File: src/rtl/posit_to_fp_arbiter.sv
// Two-requester round-robin front end sharing one combinational posit -> IEEE
// float converter; the result lands in a 1-entry output register tagged with its source.
module posit_to_fp_arbiter #(
  parameter int N  = 32,
  parameter int E  = 8,
  parameter int es = 3
) (
  input  logic         clk,
  input  logic         rst,
  input  logic         req0_valid,
  input  logic [N-1:0] req0_data,
  output logic         req0_ready,
  input  logic         req1_valid,
  input  logic [N-1:0] req1_data,
  output logic         req1_ready,
  output logic         out_valid,
  output logic [N-1:0] out_data,
  output logic         out_tag,
  input  logic         out_ready,
  output logic [31:0]  conv_count
);

  localparam int FW   = N - 1;
  localparam int M    = N - 1 - E;
  localparam int SW   = 16;
  localparam int BIAS = (1 << (E - 1)) - 1;
  localparam int EMAX = (1 << E) - 1;

  localparam logic signed [SW-1:0] BIAS_S = SW'(BIAS);
  localparam logic signed [SW-1:0] BE_MAX = SW'(EMAX);
  localparam logic signed [SW-1:0] BE_ONE = SW'(1);

  typedef struct packed {
    logic                 sgn;
    logic signed [SW-1:0] scale;
    logic [FW-1:0]        frac;
  } dec_t;

  // Splits a posit (not zero, not NaR) into sign, power-of-two scale and a
  // left-aligned fraction.
  function automatic dec_t posit_decode(input logic [N-1:0] p);
    dec_t                 d;
    logic [FW-1:0]        body;
    logic [FW-1:0]        t;
    logic                 rb;
    logic                 run_on;
    logic signed [SW-1:0] k;
    logic [es-1:0]        ex;
    int                   m;
    d.sgn  = p[N-1];
    body   = p[N-1] ? (~p[N-2:0] + 1'b1) : p[N-2:0];
    rb     = body[FW-1];
    m      = 0;
    run_on = 1'b1;
    for (int i = FW - 1; i >= 0; i--) begin
      if (run_on && (body[i] == rb)) m = m + 1;
      else run_on = 1'b0;
    end
    k       = rb ? SW'(m - 1) : SW'(-m);
    t       = body << (m + 1);
    ex      = t[FW-1 -: es];
    d.frac  = t << es;
    d.scale = (k <<< es) + $signed({{(SW-es){1'b0}}, ex});
    return d;
  endfunction

  // Round-to-nearest-even of the fraction to M bits; MSB of result is the carry.
  function automatic logic [M:0] round_mant(input logic [FW-1:0] frac);
    logic [M-1:0] mant;
    logic         g;
    logic         s;
    mant = frac[FW-1 -: M];
    g    = frac[FW-1-M];
    s    = |frac[FW-2-M:0];
    return {1'b0, mant} + (M+1)'(g & (s | mant[0]));
  endfunction

  // Out-of-range scales saturate to the largest finite value or flush to signed zero.
  function automatic logic [N-1:0] fp_pack(input logic sgn,
                                            input logic signed [SW-1:0] be,
                                            input logic [M-1:0] mant);
    if (be >= BE_MAX) return {sgn, E'(EMAX - 1), {M{1'b1}}};
    if (be < BE_ONE)  return {sgn, {(N-1){1'b0}}};
    return {sgn, be[E-1:0], mant};
  endfunction

  function automatic logic [N-1:0] posit_to_fp(input logic [N-1:0] p);
    dec_t                 d;
    logic [M:0]           r;
    logic signed [SW-1:0] be;
    if (p == '0) return '0;
    if (p == {1'b1, {(N-1){1'b0}}}) return {1'b0, {E{1'b1}}, 1'b1, {(M-1){1'b0}}};
    d  = posit_decode(p);
    r  = round_mant(d.frac);
    be = d.scale + BIAS_S + $signed({{(SW-1){1'b0}}, r[M]});
    return fp_pack(d.sgn, be, r[M-1:0]);
  endfunction

  logic         last_grant;
  logic         grant_p0;
  logic         granted_p0;
  logic         slot_free_p0;
  logic         accept_p0;
  logic [N-1:0] sel_p0;
  logic [N-1:0] conv_p0;

  // Stage p0: arbitration, handshake and combinational conversion
  always_comb begin
    granted_p0   = req0_valid | req1_valid;
    grant_p0     = (req0_valid & req1_valid) ? ~last_grant : req1_valid;
    slot_free_p0 = ~out_valid | out_ready;
    accept_p0    = granted_p0 & slot_free_p0;
    req0_ready   = accept_p0 & ~grant_p0;
    req1_ready   = accept_p0 & grant_p0;
    sel_p0       = grant_p0 ? req1_data : req0_data;
    conv_p0      = posit_to_fp(sel_p0);
  end

  // Stage p1: output register, arbitration history and conversion counter
  always_ff @(posedge clk or posedge rst) begin
    if (rst) begin
      out_valid  <= 1'b0;
      out_data   <= '0;
      out_tag    <= 1'b0;
      conv_count <= '0;
      last_grant <= 1'b1;
    end else if (accept_p0) begin
      out_valid  <= 1'b1;
      out_data   <= conv_p0;
      out_tag    <= grant_p0;
      last_grant <= grant_p0;
      conv_count <= conv_count + 32'd1;
    end else if (out_ready) begin
      out_valid  <= 1'b0;
    end
  end

endmodule

File: config.mk
export PLATFORM = ihp-sg13g2
export DESIGN_NAME = posit_to_fp_arbiter
export DESIGN_NICKNAME = d
export VERILOG_FILES = /design/src/rtl/posit_to_fp_arbiter.sv
export SDC_FILE = /design/constraint.sdc
export NUM_CORES = 1
export LEC_CHECK = 0
export ABC_CLOCK_PERIOD_IN_PS = 6600
export BUFFER_PORTS_ARGS = -buffer_cell sg13g2_buf_2
export CAP_MARGIN = 40
export CORE_MARGIN = 25
export CORE_UTILIZATION = 40
export CTS_BUF_LIST = sg13g2_buf_16
export DETAILED_ROUTE_END_ITERATION = 8
export PLACE_DENSITY = 0.57
export SYNTH_ARGS = -nofsm -noshare
export SYNTH_HDL_FRONTEND = slang
export SYNTH_SLANG_ARGS = --single-unit
File: constraint.sdc
create_clock -name clk -period 6.6 [get_ports clk]
set_input_delay 1.32 -clock clk [delete_from_list [all_inputs] [get_ports clk]]
set_output_delay 1.32 -clock clk [all_outputs]
set_load 0.005 [all_outputs]
==> results of run 1 <==
-- registers in the layout, indices dropped and copies added (netlist names) --
name        flops
out_data       32
out_valid       1
conv_count     32
last_grant      1
out_tag         1
-- power by group through the flow --
stage	Clock [mW]	Sequential, mW	Combinational [mW]
final	0.523	0.737	1.31
after CTS	0.528	0.740	1.29
after global placement	0	0.740	1.29
after floorplan	0	0.738	0.894
after global routing	0.546	0.749	1.43
after detailed placement	0	0.743	1.28
-- per-layer routing --
metal / vias up / routed length (µm) / GRT usage [%]
Metal2: 5263 / 23580 / 23.44
Metal3: 434 / 24080 / 16.44
Metal5: - / 123 / 0
Metal4: 11 / 2614 / 0.2234
Metal1: 5466 / - / -
-- layout make-up --
| cell class | count | area, µm² | share of cell area (%) |
|---|---|---|---|
| Multi-Input combinational cell | 1148 | 12510 | 64.86 |
| Sequential cell | 67 | 3282 | 17.02 |
| Timing Repair Buffer | 288 | 2390 | 12.39 |
| Clock buffer | 17 | 771.1 | 3.998 |
| Inverter | 48 | 263.1 | 1.364 |
| Clock inverter | 13 | 70.76 | 0.3669 |
-- critical path: cells and delay by family --
family,cells,cell delay (ps)
compound gates,10,1530
buf+inv,9,1420
simple gates,10,1950
-- worst max path at each step --
stage                             from                  endpoint  slack (ps)  cells after the start
after detailed placement  req1_data[0]  out_data[27]$_DFFE_PP0P_          70                     27
after CTS                 req1_data[0]  out_data[27]$_DFFE_PP0P_         270                     27
after global placement    req1_data[0]  out_data[27]$_DFFE_PP0P_         170                     28
after floorplan           req1_data[1]  out_data[22]$_DFFE_PP0P_        1270                     32
after global routing      req1_data[0]  out_data[22]$_DFFE_PP0P_         -30                     28
final                       req0_valid  out_data[27]$_DFFE_PP0P_         410                     29
-- cells by family after synthesis --
group / Yosys count / share of synthesized area, %
buffers and inverters: 186 / 8.844
flip-flops: 67 / 18.96
AO/OA/AOI/OAI: 347 / 21.43
XOR/XNOR: 87 / 7.293
AND/OR/NAND/NOR: 630 / 33.98
multiplexers: 84 / 9.494
-- what timing repair did --
item / 4_1_cts / 5_1_grt
setup endpoints to repair: 0 / 18
resized for setup: 0 / 1
hold buffers: 0 / 0
setup buffers: 0 / 10
-- layout by cell type (no fill, tap or decap), types with 60 or more instances in the layout --
cell type / netlist / routed
a21oi_1: 98 / 98
buf_1: 78 / 134
buf_2: 41 / 152
dfrbpq_1: 67 / 67
inv_1: 47 / 60
mux2_1: 78 / 78
nand2_1: 125 / 125
nand3_1: 99 / 99
nor2_1: 93 / 93
o21ai_1: 101 / 101
==> summary.txt, run 1 <==
syn_area_per_cell -> 12.36 µm²
share of layout cells above drive strength 1 -> 12.52%
maximum clock frequency -> 0.1615 GHz
Core Region -> 0.04233 mm²
Total GRT Usage -> 9.852%
DPL Wire Length -> 43170 µm
largest net degree at the start of global routing -> 17
TritonRoute pass-1 iters -> 5
Power Total -> 2.572 mW
worst skew pair latency -> 210 ps
routability cong. -> 0.5784
final WL -> 50410 µm
synthesized area -> 0.01732 mm²
port buffer count -> 136
synthesized net count -> 1470
total internal power -> 1.606 mW
DP Worst Slack -> 65.76 ps
design area -> 0.01929 mm²
Synth top area share -> 18.96%
commonest cells in the netlist -> 125 x nand2_1, 101 x o21ai_1, 99 x nand3_1
outcome -> finished with violations
Max Cap Viol -> 0
Critical R2R Launch -> last_grant$_DFFE_PP1P_
clk_skew -> 6.384 ps
Power Dens Cells -> 133.4 mW/mm²
post-synth cell types -> 39
Slew Viols, Final -> 0
final worst slack -> 407.4 ps
worst min path class -> reg -> reg
CP Max Fanout -> 8
initial antenna violation count -> 0
Via density -> 7.068
CP Launch Type -> input port
max-fanout violation count -> 1
Req. time, crit path -> 6660 ps
#FFs+latches synth -> 67
RR Endpoint -> out_data[27]$_DFFE_PP0P_
# nets final -> 1639
Clock transition at path regs -> 20 ps
Leak -> 1520 nW
Hold Path Depth -> 2
Synth Instances -> 1401
critical path type -> in -> reg
# setup viols final -> 0
Yosys top cell by area -> dfrbpq_1
cell with the most instances after synthesis -> nand2_1
Peak supply drop -> 2.592 mV
Arr. time, crit path -> 6250 ps
Net Sw Power -> 0.9651 mW
H-Tree Depth -> 4
Seq/Total Area, Yosys -> 18.96%
final period utilization -> 93.83%
Hold EP -> out_data[12]$_DFFE_PP0P_
Final ANT Viol Nets -> 0
first-pass GRT wire length -> 76230 µm
relative slew slack -> 64.02%
Layout Area Growth over Synthesis -> 11.38%
clock sink total -> 67
Final TNS setup -> 0 ps
failing checks -> max-fanout violations
Comb pwr share -> 51.0%
chip height -> 258.1 µm
Starting Density -> 40.91%
CTS tree -> built
clock power share -> 20.3%
vias -> 11174
vias in the first global route -> 10909
flop-to-flop setup slack -> 1370 ps
remaining global-route overflow -> 0
Layout Cells excl Fill -> 1581
Layout fillers -> 2704
Area contributors post-synth -> dfrbpq_1 19%, mux2_1 8.2%, o21ai_1 5.3%, nand2_1 5.2%, nand3_1 5.2%
Root Driver -> buf_16
Post-DP Area -> 0.01836 mm²
top-level I/O count -> 137
Sw Ratio -> 37.52%
Cells after DPL -> 1541
Synth Flop Type -> dfrbpq_1
Fin. Hold Viols -> 0
worst-case clock buffer depth -> 2
DRT iter0 DRCs -> 743
post-layout min period -> 6193 ps
fin util -> 45.57%
# Taps -> 0
cell mode on critical path -> buf_1
num rows -> 54
Crit-path slowest cell -> and4_1
worst r2r path cells -> 28
Worst Max-Slew Pin Slew -> 902.1 ps
WHS -> 281.3 ps
Antenna Cells -> 0
origin of the worst min-delay path -> out_data[12]$_DFFE_PP0P_
Yosys Warn Count -> 1
crit end category -> flop
cts bufs inserted -> 17
Die W -> 258.1 µm
Max stage delay on crit path -> 310 ps
Routed WL per cell -> 31.88 µm
die footprint -> 0.06660 mm²
Seq pwr share -> 28.7%
DR DRC count -> 0
Power figures use the tool's default switching activity.
==> run 2, diff against run 1 <==
--- a/config.mk
+++ b/config.mk
@@ -8,9 +8,10 @@
 export ABC_CLOCK_PERIOD_IN_PS = 6600
 export BUFFER_PORTS_ARGS = -buffer_cell sg13g2_buf_2
 export CAP_MARGIN = 40
-export CORE_MARGIN = 25
+export CORE_MARGIN = 18
 export CORE_UTILIZATION = 40
 export CTS_BUF_LIST = sg13g2_buf_16
+export CTS_CLUSTER_SIZE = 4
 export DETAILED_ROUTE_END_ITERATION = 8
 export PLACE_DENSITY = 0.57
 export SYNTH_ARGS = -nofsm -noshare
==> run 2 against run 1 <==
The flow still finishes with violations (max-fanout violations). Non-clock buffer count up 10. Sequential share of layout area about the same. Via count up 0.79%. Worst setup slack worse by 12 ps. Fmax down 0.20%. Register-to-register slack about the same. Count of clock-buffer cells in the layout unchanged. First-iteration DRC count down 4.4%.
==> summary.txt, run 2 (same netlist as run 1, synthesis figures left out) <==
RSZ-0062 raised after global routing -> false
DPL Wire Length -> 42180 µm (-2.3%)
DR DRC count -> 0 (unchanged)
clk_skew -> 11.16 ps (+4.781 ps)
CTS tree -> built
worst min path class -> reg -> reg
final WL -> 49670 µm (-1.5%)
Layout Area Growth over Synthesis -> 11.59%
num rows -> 54 (unchanged)
TritonRoute pass-1 iters -> 5 (unchanged)
Fin. Hold Viols -> 0 (unchanged)
Root Driver -> buf_16
Clock transition at path regs -> 20 ps (about the same)
worst-case clock buffer depth -> 2 (unchanged)
cell mode on critical path -> buf_1
Arr. time, crit path -> 6270 ps (+20 ps)
most frequent cells in the layout -> 149 x buf_2, 149 x buf_1, 125 x nand2_1
die footprint -> 0.05957 mm² (-11%)
PostCTS Resize Cnt -> 0 (unchanged)
first-pass GRT wire length -> 75560 µm (-0.88%)
Power Dens Cells -> 132.8 mW/mm² (-0.44%)
critical path type -> in -> reg
cts bufs inserted -> 17 (unchanged)
outcome -> finished with violations
final period utilization -> 94.01% (+0.18 points)
# nets final -> 1649 (+0.61%)
H-Tree Depth -> 4 (unchanged)
Die W -> 244.1 µm (-5.4%)
CP Max Fanout -> 8 (unchanged)
# setup viols final -> 0 (unchanged)
Max stage delay on crit path -> 290 ps (-20 ps)
routed wl Metal3 -> 23880 µm (-0.85%)
biggest regs -> conv_count x32, out_data x32
CP Launch Type -> input port
max-fanout violation count -> 1 (unchanged)
failing checks -> max-fanout violations
relative slew slack -> 80.61% (+17 points)
Antenna Cells -> 0 (unchanged)
Crit-path slowest cell -> nand4_1
fin util -> 45.65% (+0.086 points)
crit end category -> flop
largest net degree at the start of global routing -> 17 (unchanged)
Layout fillers -> 2758 (+2.0%)
Worst Max-Slew Pin Slew -> 486.1 ps (-416.1 ps)
Req. time, crit path -> 6670 ps (about the same)
initial antenna violation count -> 0 (unchanged)
routed wl Metal4 -> 2795 µm (+6.9%)
share of layout cells above drive strength 1 -> 12.07% (-0.46 points)
worst skew pair latency -> 220 ps (about the same)
Max Cap Viol -> 0 (unchanged)
routability cong. -> 0.5533 (-4.3%)
# Taps -> 0 (unchanged)
Slew Viols, Final -> 0 (unchanged)
DRT iter0 DRCs -> 710 (-4.4%)
clock sink total -> 67 (unchanged)
vias -> 11262 (+0.79%)
Final TNS setup -> 0 ps (unchanged)
WL Metal2 -> 22880 µm (-3.0%)
top-level I/O count -> 137 (unchanged)
port buffer count -> 136 (unchanged)
Core Region -> 0.04233 mm² (unchanged)
post-layout min period -> 6205 ps (+12.16 ps)
maximum clock frequency -> 0.1612 GHz (-0.20%)
Final ANT Viol Nets -> 0 (unchanged)
Leak -> 1501 nW (-1.2%)
Routed WL per cell -> 31.22 µm (-2.1%)
vias in the first global route -> 11057 (+1.4%)
Starting Density -> 40.91% (unchanged)
Total GRT Usage -> 10.84% (+0.99 points)
Power Total -> 2.566 mW (-0.25%)
Peak supply drop -> 2.759 mV (+6.4%)
Via density -> 7.079 (+0.15%)
chip height -> 244.1 µm (-5.4%)
remaining global-route overflow -> 0 (unchanged)
## run 2: changes by cell type in the layout (fill, tap and decap cells not counted)
| cell | change |
|---|---|
| buf_8 | -1 |
| buf_2 | -3 |
| buf_4 | -1 |
| nor3_1 | +1 |
| nor3_2 | -1 |
| buf_1 | +15 |
## run 2: layer usage
metal	GRT usage [%]	vias to the layer above	share of wire, %
Metal5	0	-	0.22
Metal4	0	10	5.6
Metal3	18.44	429	48
Metal2	25.57	5352	46
Metal1	-	5471	-
## run 2: path summary, 6_finish.rpt
| kind | start | endpoint | slack, ps | depth (start not counted) |
|---|---|---|---|---|
| min | conv_count[31]$_DFFE_PP0P_ | conv_count[31]$_DFFE_PP0P_ | 280 | 1 |
| max reg2reg | last_grant$_DFFE_PP1P_ | out_data[26]$_DFFE_PP0P_ | 1370 | 26 |
| min in group asynchronous | rst | out_data[29]$_DFFE_PP0P_ | 1410 | 2 |
| max | req0_valid | out_data[26]$_DFFE_PP0P_ | 400 | 27 |
| max in group asynchronous | rst | conv_count[19]$_DFFE_PP0P_ | 4500 | 5 |
| min reg2reg | conv_count[31]$_DFFE_PP0P_ | conv_count[31]$_DFFE_PP0P_ | 280 | 1 |
## run 2: layout make-up
type                    count  area (µm²)  share of cell area [%]
clock buffers              17       771.1                   3.991
clock inverters            13       70.76                  0.3662
inverters                  48       263.1                   1.361
multi-input cells        1148       12500                   64.70
flip-flops and latches     67        3282                   16.99
repair buffers            298        2433                   12.59
## run 2: repair_timing
item	CTS	global route
setup buffers	0	6
hold endpoints to repair	0	0
hold buffers	0	0
setup endpoints to repair	0	17
## run 2: worst max-delay path, delay by kind of cell
family,cells,cell delay [ps]
and+or+nand+nor,10,1780
AOI/OAI and AO/OA,9,1770
buffers and inverters,6,1010
xor gates and xnor gates,2,370
## run 2: metrics by stage
step,instance area [µm²],cells,worst slack [ps],hold WS [ps]
2_1_floorplan,17320,1401,1272,268.0
3_3_place_gp,18430,1555,217.0,273.0
3_5_place_dp,18430,1555,122.8,273.4
4_1_cts,19270,1585,320.6,279.6
5_1_grt,19320,1591,27.64,285.9
6_report,19320,1591,395.3,275.3
## run 2: report_power, final
group	switching (mW)	internal [mW]
combinational	0.774	0.531
clock	0.144	0.376
sequential	0.0420	0.697
total	0.960	1.60
==> run 3, diff against run 2 <==
--- a/config.mk
+++ b/config.mk
@@ -8,12 +8,13 @@
 export ABC_CLOCK_PERIOD_IN_PS = 6600
 export BUFFER_PORTS_ARGS = -buffer_cell sg13g2_buf_2
 export CAP_MARGIN = 40
-export CORE_MARGIN = 18
+export CORE_MARGIN = 22
 export CORE_UTILIZATION = 40
 export CTS_BUF_LIST = sg13g2_buf_16
 export CTS_CLUSTER_SIZE = 4
 export DETAILED_ROUTE_END_ITERATION = 8
 export PLACE_DENSITY = 0.57
+export RECOVER_POWER = 50
 export SYNTH_ARGS = -nofsm -noshare
 export SYNTH_HDL_FRONTEND = slang
 export SYNTH_SLANG_ARGS = --single-unit
==> run 3 against run 2 <==
The flow still finishes with violations (max-fanout violations). Final cell count down 0.94%. Non-clock buffer count shrank 15. Fmax down 0.46%. Highest routed layer unchanged.
==> summary.txt, run 3 (same netlist as run 1, synthesis figures left out) <==
relative slew slack -> 79.13% (-1.5 points)
Clock transition at path regs -> 20 ps (about the same)
remaining global-route overflow -> 0 (unchanged)
Hold Path Depth -> 1 (unchanged)
largest net degree at the start of global routing -> 17 (unchanged)
clock sink total -> 67 (unchanged)
Peak supply drop -> 2.066 mV (-25%)
CP Launch Type -> input port
Buf/Inv on CP -> 6 (unchanged)
# Taps -> 0 (unchanged)
Power Dens Cells -> 133.0 mW/mm² (+0.13%)
worst skew pair latency -> 210 ps (about the same)
Core Region -> 0.04242 mm² (+0.23%)
initial antenna violation count -> 0 (unchanged)
Fin. Hold Viols -> 0 (unchanged)
final worst slack -> 366.7 ps (-28.57 ps)
DRT iter0 DRCs -> 820 (+15%)
Req. time, crit path -> 6660 ps (about the same)
worst min path class -> reg -> reg
Arr. time, crit path -> 6290 ps (+20 ps)
cell mode on critical path -> buf_1
# nets final -> 1634 (-0.91%)
WHS -> 273.4 ps (-1.951 ps)
Final TNS setup -> 0 ps (unchanged)
Crit. path cell count -> 27 (unchanged)
RSZ-0062 raised after global routing -> false
Die W -> 252.1 µm (+3.3%)
most common cell after layout, fill and taps aside -> buf_1
cts bufs inserted -> 17 (unchanged)
Layout Area Growth over Synthesis -> 10.34%
critical path type -> in -> reg
die footprint -> 0.06354 mm² (+6.7%)
port buffer count -> 136 (unchanged)
top-level I/O count -> 137 (unchanged)
CTS tree -> built
biggest regs -> conv_count x32, out_data x32
outcome -> finished with violations
Worst Max-Slew Pin Slew -> 523.2 ps (+37.13 ps)
Starting Density -> 40.82% (-0.094 points)
Layout Cells excl Fill -> 1576 (-0.94%)
worst r2r path cells -> 26 (unchanged)
chip height -> 252.1 µm (+3.3%)
Max stage delay on crit path -> 450 ps (+160 ps)
failing checks -> max-fanout violations
Cells after DPL -> 1544 (-0.71%)
DPL Wire Length -> 42980 µm (+1.9%)
Root Driver -> buf_16
max-fanout violation count -> 1 (unchanged)
TritonRoute pass-1 iters -> 4 (-1)
Final ANT Viol Nets -> 0 (unchanged)
design area -> 0.01911 mm² (-1.1%)
Total GRT Usage -> 10.18% (-0.66 points)
DP Worst Slack -> 211.9 ps (+89.06 ps)
routability cong. -> 0.5805 (+4.9%)
Leak -> 1533 nW (+2.1%)
Max Cap Viol -> 0 (unchanged)
H-Tree Depth -> 4 (unchanged)
Routed WL per cell -> 31.85 µm (+2.0%)
crit end category -> flop
Via density -> 7.069 (-0.14%)
share of layout cells above drive strength 1 -> 7.931% (-4.1 points)
Crit-path slowest cell -> nor4_1
vias -> 11140 (-1.1%)
final WL -> 50190 µm (+1.1%)
Antenna Cells -> 0 (unchanged)
Power Total -> 2.540 mW (-0.99%)
first-pass GRT wire length -> 76220 µm (+0.87%)
post-layout min period -> 6233 ps (+28.57 ps)
most frequent cells in the layout -> 202 x buf_1, 125 x nand2_1, 101 x o21ai_1
DR DRC count -> 0 (unchanged)
clk_skew -> 10.16 ps (-1.007 ps)
# setup viols final -> 0 (unchanged)
maximum clock frequency -> 0.1604 GHz (-0.46%)
crit-path leading delay family -> simple AND/OR/NAND/NOR gates
final period utilization -> 94.44% (+0.43 points)
worst-case clock buffer depth -> 2 (unchanged)
num rows -> 54 (unchanged)
CP Max Fanout -> 8 (unchanged)
Slew Viols, Final -> 0 (unchanged)
Post-DP Area -> 0.01835 mm² (-0.43%)
fin util -> 45.04% (-0.61 points)
vias in the first global route -> 10852 (-1.9%)
[run 3: cell types whose count changed in the layout (fill, tap and decap cells not counted)]
| cell | change |
|---|---|
| buf_2 | -69 |
| nor4_2 | +1 |
| nor4_1 | -1 |
| buf_4 | +1 |
| buf_1 | +53 |
[run 3: final timing paths]
check	start	end	slack, ps
worst min register to register	conv_count[31]$_DFFE_PP0P_	conv_count[31]$_DFFE_PP0P_	270
worst min-delay path	conv_count[31]$_DFFE_PP0P_	conv_count[31]$_DFFE_PP0P_	270
min in group asynchronous	rst	conv_count[5]$_DFFE_PP0P_	1430
worst max register to register	last_grant$_DFFE_PP1P_	out_data[27]$_DFFE_PP0P_	1400
max in group asynchronous	rst	conv_count[30]$_DFFE_PP0P_	4420
worst max-delay path	req0_data[1]	out_data[27]$_DFFE_PP0P_	370
[run 3: area by class of cell]
type / instances / area, µm²
fill: 2718 / 23320
sequential: 67 / 3282
clock inverter: 13 / 70.76
multi-input combinational: 1148 / 12510
clock buffer: 17 / 771.1
inverter: 48 / 263.1
timing repair buffer: 283 / 2206
[run 3: report_power, final]
group          internal [mW]  total (mW)  switching [mW]
clock                  0.377       0.523           0.145
sequential             0.697       0.737          0.0404
combinational          0.505        1.28           0.774
[run 3: layer usage]
metal   track usage [%]  wire (µm)  vias to the layer above
Metal1                -          -                     5439
Metal4           0.3129       3129                        8
Metal5                0         69                        -
Metal2            24.27      23350                     5231
Metal3            16.94      23640                      462
[run 3: what timing repair did]
item / in CTS / in global routing
setup endpoints to repair: 0 / 9
hold buffers: 0 / 0
setup buffers: 0 / 2
hold endpoints to repair: 0 / 0
resized for setup: 0 / 1
[run 3: worst reg2reg max path, stage delays in order, from the launching register on]
cell and delay [ps]:
dfrbpq_1 180, nand2b_1 250, nand2_2 130, nand4_1 230
a221oi_1 370, and4_2 290, or3_1 170, buf_1 190
buf_1 170, buf_1 160, o21ai_1 80, nor3_1 100
a21o_1 130, nor2_2 80, or2_1 200, buf_1 160
nand2_1 120, nand2_1 280, nor4_1 450, nand2_1 130
a221oi_1 220, buf_1 150, and4_1 180, and4_1 230
nor3_1 120, a21o_1 140, a221oi_1 130
